===== src/rtl/async_event_sync.sv =====
// Multi-channel async input synchroniser with glitch filter, edge-qualified event pulses and
// sticky pending/overrun flags. Define ASYNC_EVT_CNT_EN to add saturating per-channel counters.
module async_event_sync #(
    parameter int unsigned CH          = 4,
    parameter int unsigned SYNC_STAGES = 2,
    parameter int unsigned FILTER_LEN  = 3,
    parameter int unsigned CNT_W       = 8
) (
    input  logic                clk,
    input  logic                rst,
    input  logic [CH-1:0]       async_in,
    input  logic [2*CH-1:0]     edge_mode,
    input  logic [CH-1:0]       ack,
`ifdef ASYNC_EVT_CNT_EN
    input  logic [CH-1:0]       cnt_clr,
    output logic [CH*CNT_W-1:0] evt_cnt,
`endif
    output logic [CH-1:0]       level_out,
    output logic [CH-1:0]       pulse_out,
    output logic [CH-1:0]       pending,
    output logic [CH-1:0]       overrun
);

    localparam int unsigned    FcW    = $clog2(FILTER_LEN + 1);
    localparam logic [FcW-1:0] FcLast = FcW'(FILTER_LEN - 1);

    logic [SYNC_STAGES-1:0] sync_q [CH];
    logic [CH-1:0]          sync_s;
    logic [FcW-1:0]         fc_q [CH];
    logic [FcW-1:0]         fc_d [CH];
    logic [CH-1:0]          level_q, level_d;
    logic [CH-1:0]          pulse_q;
    logic [CH-1:0]          pend_q, pend_d;
    logic [CH-1:0]          ovr_q, ovr_d;
    logic [CH-1:0]          evt;

    always_comb begin
        for (int i = 0; i < CH; i++) begin
            sync_s[i] = sync_q[i][SYNC_STAGES-1];
        end
    end

    always_comb begin
        level_d = level_q;
        pend_d  = pend_q;
        ovr_d   = ovr_q;
        evt     = '0;
        for (int i = 0; i < CH; i++) begin
            fc_d[i] = '0;
            // Any sample matching the current level restarts the acceptance count.
            if (sync_s[i] != level_q[i]) begin
                if (fc_q[i] == FcLast) begin
                    level_d[i] = ~level_q[i];
                    evt[i]     = level_q[i] ? edge_mode[2*i+1] : edge_mode[2*i];
                end else begin
                    fc_d[i] = fc_q[i] + 1'b1;
                end
            end
            if (ack[i]) begin
                pend_d[i] = evt[i];
                ovr_d[i]  = 1'b0;
            end else if (evt[i]) begin
                pend_d[i] = 1'b1;
                ovr_d[i]  = ovr_q[i] | pend_q[i];
            end
        end
    end

    always_ff @(posedge clk) begin
        if (rst) begin
            for (int i = 0; i < CH; i++) begin
                sync_q[i] <= '0;
                fc_q[i]   <= '0;
            end
            level_q <= '0;
            pulse_q <= '0;
            pend_q  <= '0;
            ovr_q   <= '0;
        end else begin
            for (int i = 0; i < CH; i++) begin
                sync_q[i] <= {sync_q[i][SYNC_STAGES-2:0], async_in[i]};
                fc_q[i]   <= fc_d[i];
            end
            level_q <= level_d;
            pulse_q <= evt;
            pend_q  <= pend_d;
            ovr_q   <= ovr_d;
        end
    end

    assign level_out = level_q;
    assign pulse_out = pulse_q;
    assign pending   = pend_q;
    assign overrun   = ovr_q;

`ifdef ASYNC_EVT_CNT_EN
    localparam logic [CNT_W-1:0] CntMax = '1;

    logic [CNT_W-1:0] cnt_q [CH];
    logic [CNT_W-1:0] cnt_d [CH];

    always_comb begin
        for (int i = 0; i < CH; i++) begin
            cnt_d[i] = cnt_q[i];
            // A clear that coincides with an event keeps that event.
            if (cnt_clr[i]) begin
                cnt_d[i] = evt[i] ? CNT_W'(1) : '0;
            end else if (evt[i] && (cnt_q[i] != CntMax)) begin
                cnt_d[i] = cnt_q[i] + 1'b1;
            end
        end
    end

    always_ff @(posedge clk) begin
        if (rst) begin
            for (int i = 0; i < CH; i++) begin
                cnt_q[i] <= '0;
            end
        end else begin
            for (int i = 0; i < CH; i++) begin
                cnt_q[i] <= cnt_d[i];
            end
        end
    end

    always_comb begin
        for (int i = 0; i < CH; i++) begin
            evt_cnt[CNT_W*i +: CNT_W] = cnt_q[i];
        end
    end
`else
    logic unused_cnt_w;
    assign unused_cnt_w = (CNT_W != 0);
`endif

endmodule


===== config.mk =====
export PLATFORM = asap7
export DESIGN_NAME = async_event_sync
export DESIGN_NICKNAME = d
export VERILOG_FILES = /design/src/rtl/async_event_sync.sv
export SDC_FILE = /design/constraint.sdc
export NUM_CORES = 1
export LEC_CHECK = 0
export BUFFER_PORTS_ARGS = -buffer_cell BUFx2_ASAP7_75t_R
export CAP_MARGIN = 20
export CORE_MARGIN = 1
export CORE_UTILIZATION = 35
export CORNER = TC
export DETAILED_ROUTE_END_ITERATION = 10
export GPL_ROUTABILITY_DRIVEN = 0
export PLACE_DENSITY = 0.67
export SETUP_SLACK_MARGIN = 30.0
export SLEW_MARGIN = 15
export SYNTH_ARGS = -nofsm -noshare
export SYNTH_HDL_FRONTEND = slang
export SYNTH_SLANG_ARGS = --single-unit
export TNS_END_PERCENT = 100

===== constraint.sdc =====
# times in ps, capacitances in fF
create_clock -name clk -period 230 [get_ports clk]
set_input_delay 11.5 -clock clk [delete_from_list [all_inputs] [get_ports clk]]
set_output_delay 11.5 -clock clk [all_outputs]
set_load 2 [all_outputs]

==> results of run 1 <==
stage by stage:
step	power (mW)	utilization	std cells
after detailed placement	0.191	0.446	209
after floorplan	0.185	-	127
final	0.280	0.482	232
after global placement	0.190	0.446	209
after CTS	0.282	0.482	232
after global routing	0.287	0.482	232
timing repair:
| action | in CTS | in global routing |
|---|---|---|
| endpoints found under the hold margin | 22 | 0 |
| hold buffers | 15 | 0 |
| setup endpoints to repair | 0 | 0 |
cells in the final DEF, fill, tap and decap left out:
cell,netlist,routed
AND2x2,10,10
AND3x1,10,10
AND4x1,8,8
AO21x1,8,8
AO32x1,2,2
AO33x2,4,4
AOI21x1,4,4
BUFx2,0,55
BUFx3,1,1
BUFx4f,0,1
DFFHQNx1,32,32
INVx1,29,29
NOR2x1,6,6
OR2x2,4,4
OR3x1,4,4
XOR2x2,4,4
where the power goes:
group | total [mW] | internal, mW | switching (mW) | leakage, nW
Clock | 0.0923 | 0.0385 | 0.0538 | 0.614
Sequential | 0.167 | 0.166 | 0.00185 | 7.06
Combinational | 0.0203 | 0.0118 | 0.00845 | 12.1
Total | 0.280 | 0.216 | 0.0641 | 19.8
state kept, by name, indices dropped and copies added, names as in the netlist:
| name | cells |
|---|---|
| fc_q | 8 |
| pulse_out | 4 |
| pending | 4 |
| level_out | 4 |
| sync_q | 8 |
| overrun | 4 |
routing by layer:
| layer | wire length [um] | vias up |
|---|---|---|
| M2 | 107 | 605 |
| M7 | 0 | - |
| M6 | 0 | 0 |
| M1 | - | 521 |
| M3 | 127 | 66 |
| M4 | 28 | 19 |
| M5 | 9 | 0 |
worst min-delay path: cells and delay by family:
| kind | cells | cell delay [ps] |
|---|---|---|
| AO/OA/AOI/OAI | 1 | 19 |
| buffers and inverters | 2 | 30 |
| AND/OR/NAND/NOR | 1 | 10 |
final cells by class:
cell class,instances,area [um^2],share of cell area
timing repair buffer,49,3.59,0.158
multi-input combinational,64,6.42,0.283
clock buffer,8,0.627,0.0276
inverter,29,1.27,0.0559
sequential,32,9.33,0.411
tap,50,1.46,0.0643
worst max path at each step:
stage | endpoint | slack, ps | depth (start not counted)
global route | level_out[1] | 52 | 2
CTS | overrun[2]$_SDFFE_PP0P_ | 58 | 3
global placement | overrun[2]$_SDFFE_PP0P_ | 59 | 3
detailed placement | overrun[2]$_SDFFE_PP0P_ | 55 | 3
floorplan | overrun[0]$_SDFFE_PP0P_ | 60 | 3
finish | overrun[2]$_SDFFE_PP0P_ | 58 | 3
kinds of logic after synthesis:
family	synth area share
simple gates	0.220
flops	0.541
buf+inv	0.0871
compound gates	0.115
xor+xnor	0.0372
==> impl_summary.log, run 1 <==
[metrics] r2r startpoint: level_out[2]$_SDFFE_PP0P_
[metrics] final-report setup violation count: 0
[metrics] power per cell area: 12,300 nW/um^2
[metrics] setup repair after global routing missed its margin: false
[metrics] Num CTS Buffers: 5
[metrics] Die Y-Extent: 9.02 um
[metrics] wire length of the first global-routing pass: 449 um
[metrics] register-to-register path setup slack: 58 ps
[metrics] count of routing violations after the opening detailed-route iteration: 11
[metrics] Hold Crit Depth: 4
[metrics] Filler Cell Count: 237
[metrics] hold path startpoint: ack[1]
[metrics] average vias per placed instance: 5.22
[metrics] startpoint-to-endpoint class of the critical path: reg -> reg
[metrics] Fin Clk Skew: 3.75 ps
[metrics] Yosys warning total: 1
[metrics] global routing usage on M4: 0.0292
[metrics] average instance area after synthesis: 0.136 um^2
[metrics] ys async rst share: 0
[metrics] aggregate negative setup slack: 0 ps
[metrics] M2 track demand over resource in global routing: 0.0848
[metrics] Gate Count Post-Synth: 127
[metrics] slack of the critical path: 57.9 ps
[metrics] Max Fanout on Critical Path: 4
[metrics] sequential element share of the synthesized area: 0.541
[metrics] Remaining DRCs: 0
[metrics] Placement Cell Area: 21.0 um^2
[metrics] Hold Path Class: in -> reg
[metrics] family of cells with the greatest summed delay on the critical path: flip-flops
[metrics] fmax: 5.81 GHz
[metrics] slowest cell delay on critical path: 67 ps
[metrics] ys flop type: DFFHQNx1
[metrics] cell breakdown of the critical path: OR2x2 > AND4x1 > AO33x2
[metrics] run status: finished clean
[metrics] Post-CTS Setup Repair Bufs: 0
[metrics] required time at the endpoint of the critical path: 270 ps
[metrics] endpoint of the worst register-to-register path: overrun[2]$_SDFFE_PP0P_
[metrics] clock latency on the worst-skew pair: 50 ps
[metrics] Diodes inserted: 0
[metrics] slew at the pin closest to its max-slew limit: 108 ps
[metrics] cell types with the highest counts after synthesis: DFFHQNx1, INVx1, AND2x2, AND3x1
[metrics] endpoint type of the worst setup path: flop
[metrics] top-count cell post-synth: DFFHQNx1
[metrics] area of the core: 47.0 um^2
[metrics] Peak VDD IR: 2710 uV
[metrics] final WL: 273 um
[metrics] aggregate global routing overflow: 0
[metrics] fraction of layout cells with a size suffix above 1: 0.434
[metrics] Reg2Reg Depth: 3
[metrics] Reg clk slew, reported paths: 29 ps
[metrics] number of detailed-route iterations in the first pass: 4
[metrics] count of final hold-check violations: 0
[metrics] flops & latches, synth: 32
[metrics] CP Buf/Inv Count: 0
[metrics] type of element launching the critical path: flop
[metrics] nets in the synthesized netlist: 145
[metrics] CTS tree: built
[metrics] final worst hold slack: 3.60 ps
[metrics] width of the die: 9.02 um
[metrics] Die Area: 81.4 um^2
[metrics] level count of the clock H-tree: 2
[metrics] Area contributors post-synth: DFFHQNx1, INVx1, AND2x2, AND3x1, AND4x1
[metrics] library cell occupying the most area in the post-synthesis netlist: DFFHQNx1
[metrics] cell area after layout: 22.7 um^2
[metrics] leakage: 19.8 nW
[metrics] Yosys top cell area share: 0.541
[metrics] origin of the worst setup path: level_out[2]$_SDFFE_PP0P_
[metrics] Setup Slack @ Placement: 54.9 ps
[metrics] layer carrying the most global-route usage: M3
[metrics] count of pins on the block boundary: 34
[metrics] Synth cell types: 15
[metrics] nets@finish: 199
[metrics] number of standard-cell rows in the floorplan: 25
[metrics] Initial Util: 0.367
[metrics] final cycle utilization of the critical path: 0.748
[metrics] GRT M3 Usage: 0.0871
[metrics] netlist area before placement: 17.2 um^2
[metrics] number of max-capacitance violations reported: 0
[metrics] area growth from synthesis to layout: 31.5%
[metrics] vias post-DR: 1,211
[metrics] arrival time of the worst setup path: 212 ps
[metrics] DRT antenna net count: 0
[metrics] count of instances resized after the clock tree is built: 0
[metrics] min cycle time layout: 172 ps
[metrics] sum of net half-perimeters after detailed placement: 207 um
[metrics] combined global-route utilization of all metal layers: 0.0447
[metrics] mean routed wirelength per cell: 1.18 um
[metrics] pin count of the biggest net entering global routing: 19
[metrics] number of buffers added on ports: 33
[metrics] clock tree buffer depth: 2
[metrics] clock tree root driver cell: BUFx2
[metrics] Relative slew margins: 0.662
[metrics] clk sinks: 32
[metrics] hold path endpoint: overrun[1]$_SDFFE_PP0P_
[metrics] CP max stage cell: DFFHQNx1
[metrics] via count of the first global-routing pass: 1,205
[metrics] number of pins with negative max-slew slack in the final report: 0
No activity file was read; power rests on OpenSTA's default activity.
==> run 2: changes to the inputs <==
--- a/config.mk
+++ b/config.mk
@@ -12,7 +12,7 @@
 export CORNER = TC
 export DETAILED_ROUTE_END_ITERATION = 10
 export GPL_ROUTABILITY_DRIVEN = 0
-export PLACE_DENSITY = 0.67
+export PLACE_DENSITY = 0.69
 export SETUP_SLACK_MARGIN = 30.0
 export SLEW_MARGIN = 15
 export SYNTH_ARGS = -nofsm -noshare
==> constraint.sdc (replaced) <==
# times in ps, capacitances in fF
create_clock -name clk -period 140 [get_ports clk]
set_input_delay 7 -clock clk [delete_from_list [all_inputs] [get_ports clk]]
set_output_delay 7 -clock clk [all_outputs]
set_load 2 [all_outputs]
==> impl_summary.log, run 2 (synthesis results as in run 1) <==
[metrics] required time at the endpoint of the critical path: 133 ps (was 270 ps)
[metrics] DRT antenna net count: 0 (unchanged)
[metrics] Levels on crit path: 3 (unchanged)
[metrics] number of standard-cell rows in the floorplan: 25 (unchanged)
[metrics] final-report setup violation count: 33 (was 0)
[metrics] violations in the final reports: setup timing
[metrics] leading cell types in the layout, fill and taps excluded: BUFx2, DFFHQNx1, BUFx3 (was BUFx2, DFFHQNx1, INVx1)
[metrics] run status: finished with violations (was finished clean)
[metrics] Fin Clk Skew: 3.86 ps (was 3.75 ps)
[metrics] register share of total power: 0.590 (was 0.598)
[metrics] count of pins on the block boundary: 34 (unchanged)
[metrics] r2r startpoint: level_out[2]$_SDFFE_PP0P_ (unchanged)
[metrics] vias post-DR: 1,276 (was 1,211)
[metrics] registers with the highest flip-flop counts: fc_q (8), sync_q (8) (unchanged)
[metrics] combinational power share: 0.087 (was 0.072)
[metrics] endpoint of the worst register-to-register path: overrun[2]$_SDFFE_PP0P_ (unchanged)
[metrics] register-to-register path setup slack: -28 ps (was 58 ps)
[metrics] Hold Crit Depth: 4 (unchanged)
[metrics] number of max-capacitance violations reported: 0 (unchanged)
[metrics] DRT M2 WL: 116 um (was 107 um)
[metrics] final cell count without fillers: 248 (was 232)
[metrics] CTS tree: built (unchanged)
[metrics] hold path startpoint: rst (was ack[1])
[metrics] level count of the clock H-tree: 2 (unchanged)
[metrics] area of the core: 47.0 um^2 (unchanged)
[metrics] clk sinks: 32 (unchanged)
[metrics] switching power share of the total: 0.228 (was 0.229)
[metrics] clock tree root driver cell: BUFx2 (unchanged)
[metrics] Post-CTS Setup Repair Bufs: 0 (unchanged)
[metrics] Max Fanout on Critical Path: 3 (was 4)
[metrics] average vias per placed instance: 5.15 (was 5.22)
[metrics] number of detailed-route iterations in the first pass: 2 (was 4)
[metrics] family of cells with the greatest summed delay on the critical path: flip-flops (unchanged)
[metrics] hold path endpoint: level_out[0]$_SDFFE_PP0P_ (was overrun[1]$_SDFFE_PP0P_)
[metrics] clock tree buffer depth: 2 (unchanged)
[metrics] NetSw: 0.106 mW (was 0.0641 mW)
[metrics] final cycle utilization of the critical path: 1.21
[metrics] CP max stage cell: DFFHQNx1 (unchanged)
[metrics] Placed Cells: 222 (was 209)
[metrics] setup repair after global routing missed its margin: true (was false)
[metrics] clock network fraction of total power: 0.323 (was 0.329)
[metrics] Diodes inserted: 0 (unchanged)
[metrics] wire length of the first global-routing pass: 523 um (was 449 um)
[metrics] nets@finish: 215 (was 199)
[metrics] Remaining DRCs: 0 (unchanged)
[metrics] Die Y-Extent: 9.02 um (unchanged)
[metrics] fraction of layout cells with a size suffix above 1: 0.500 (was 0.434)
[metrics] cell breakdown of the critical path: BUFx3 > INVx2 > BUFx6f (was OR2x2 > AND4x1 > AO33x2)
[metrics] number of pins with negative max-slew slack in the final report: 0 (unchanged)
[metrics] sum of net half-perimeters after detailed placement: 233 um (was 207 um)
[metrics] slowest cell delay on critical path: 62 ps (was 67 ps)
[metrics] clock latency on the worst-skew pair: 50 ps (about the same)
[metrics] M3 routed WL: 145 um (was 127 um)
[metrics] slew at the pin closest to its max-slew limit: 43.5 ps (was 108 ps)
[metrics] leakage: 24.0 nW (was 19.8 nW)
[metrics] count of routing violations after the opening detailed-route iteration: 5 (was 11)
[metrics] Hold Path Class: in -> reg (unchanged)
[metrics] CP Buf/Inv Count: 3 (was 0)
[metrics] Seq. cell area: 9.33 um^2 (unchanged)
[metrics] fmax: 5.91 GHz
[metrics] aggregate global routing overflow: 0 (unchanged)
[metrics] endpoint type of the worst setup path: primary output (was flop)
[metrics] Peak VDD IR: 3480 uV (was 2710 uV)
[metrics] type of element launching the critical path: flop (unchanged)
[metrics] width of the die: 9.02 um (unchanged)
[metrics] number of buffers added on ports: 33 (unchanged)
[metrics] Initial Util: 0.367 (unchanged)
[metrics] Reg clk slew, reported paths: 29 ps (about the same)
[metrics] min cycle time layout: 169 ps
[metrics] area growth from synthesis to layout: 42.8% (was 31.5%)
[metrics] pin count of the biggest net entering global routing: 11 (was 19)
[metrics] Num CTS Buffers: 5 (unchanged)
[metrics] Relative slew margins: 0.864 (was 0.662)
[metrics] Die Area: 81.4 um^2 (unchanged)
[metrics] multi-input combinational cell area: 6.53 um^2 (was 6.42 um^2)
[metrics] final worst hold slack: 3.39 ps (was 3.60 ps)
[metrics] commonest non-fill, non-tap cell in the layout: BUFx2 (unchanged)
[metrics] final WL: 307 um (was 273 um)
[metrics] aggregate negative setup slack: -531 ps (was 0 ps)
[metrics] mean routed wirelength per cell: 1.24 um (was 1.18 um)
[metrics] combined global-route utilization of all metal layers: 0.0519 (was 0.0447)
[metrics] power per cell area: 18,900 nW/um^2 (was 12,300 nW/um^2)
[metrics] Reg2Reg Depth: 3 (unchanged)
[metrics] Filler Cell Count: 233 (was 237)
[metrics] via count of the first global-routing pass: 1,347 (was 1,205)
[metrics] count of final hold-check violations: 0 (unchanged)
[metrics] cell internal pwr: 0.360 mW (was 0.216 mW)
[metrics] startpoint-to-endpoint class of the critical path: reg -> out (was reg -> reg)
[metrics] routed wire length on M4: 30 um (was 28 um)
[metrics] slack of the critical path: -29.1 ps (was 57.9 ps)
[metrics] arrival time of the worst setup path: 162 ps (was 212 ps)
[metrics] Design Power: 0.467 mW (was 0.280 mW)
run 2: cell count changes in the layout (fill, tap and decap cells not counted), sizes merged:
cell,before,now
BUF,57,73
run 2: layer usage:
metal,vias up,share of wire,global-route usage
M1,553,-,-
M2,643,0.38,0.0923
M7,-,0,0
M3,62,0.47,0.106
M6,0,0,0
M5,0,0.046,0.0273
M4,18,0.098,0.0286
run 2: how the worst max path moves through the flow:
stage / startpoint / endpoint / slack [ps]
2_1_floorplan: level_out[0]$_SDFFE_PP0P_ / overrun[0]$_SDFFE_PP0P_ / -26
3_3_place_gp: level_out[2]$_SDFFE_PP0P_ / overrun[2]$_SDFFE_PP0P_ / -27
3_5_place_dp: level_out[2]$_SDFFE_PP0P_ / overrun[2]$_SDFFE_PP0P_ / -30
4_1_cts: level_out[0]$_SDFFE_PP0P_ / level_out[0] / -31
5_1_grt: level_out[0]$_SDFFE_PP0P_ / level_out[0] / -37
6_report: level_out[0]$_SDFFE_PP0P_ / level_out[0] / -29
run 2: worst register-to-register path, stage delays in order (launching register included):
cell	delay [ps]
DFFHQNx1	67
OR2x2	26
AND4x1	35
AO33x2	31
run 2: what timing repair did:
item	4_1_cts	5_1_grt
resized for setup	21	1
setup endpoints to repair	40	40
endpoints found under the hold margin	19	0
pin swaps	19	2
hold buffers	18	0
run 2: power by group through the flow:
stage	clock network, mW	registers (mW)	logic, mW
floorplan	0	0.287	0.0172
global placement	0	0.287	0.0311
detailed placement	0	0.287	0.0316
CTS	0.153	0.275	0.0405
global route	0.160	0.275	0.0425
finish	0.151	0.275	0.0406
run 2: cell type report:
| type | instances | share of cell area |
|---|---|---|
| clock buffers | 8 | 0.0255 |
| inverters | 29 | 0.0539 |
| well taps | 50 | 0.0592 |
| multi-input cells | 64 | 0.265 |
| repair buffers | 65 | 0.217 |
| flip-flops and latches | 32 | 0.379 |
run 2: metrics by stage:
stage / util / setup slack [ps] / cell area, um^2
4_1_cts: 0.523 / -31.3 / 24.6
2_1_floorplan: - / -26.1 / 17.3
6_report: 0.524 / -29.1 / 24.6
5_1_grt: 0.524 / -37.0 / 24.6
3_3_place_gp: 0.472 / -27.3 / 22.2
3_5_place_dp: 0.472 / -30.1 / 22.2
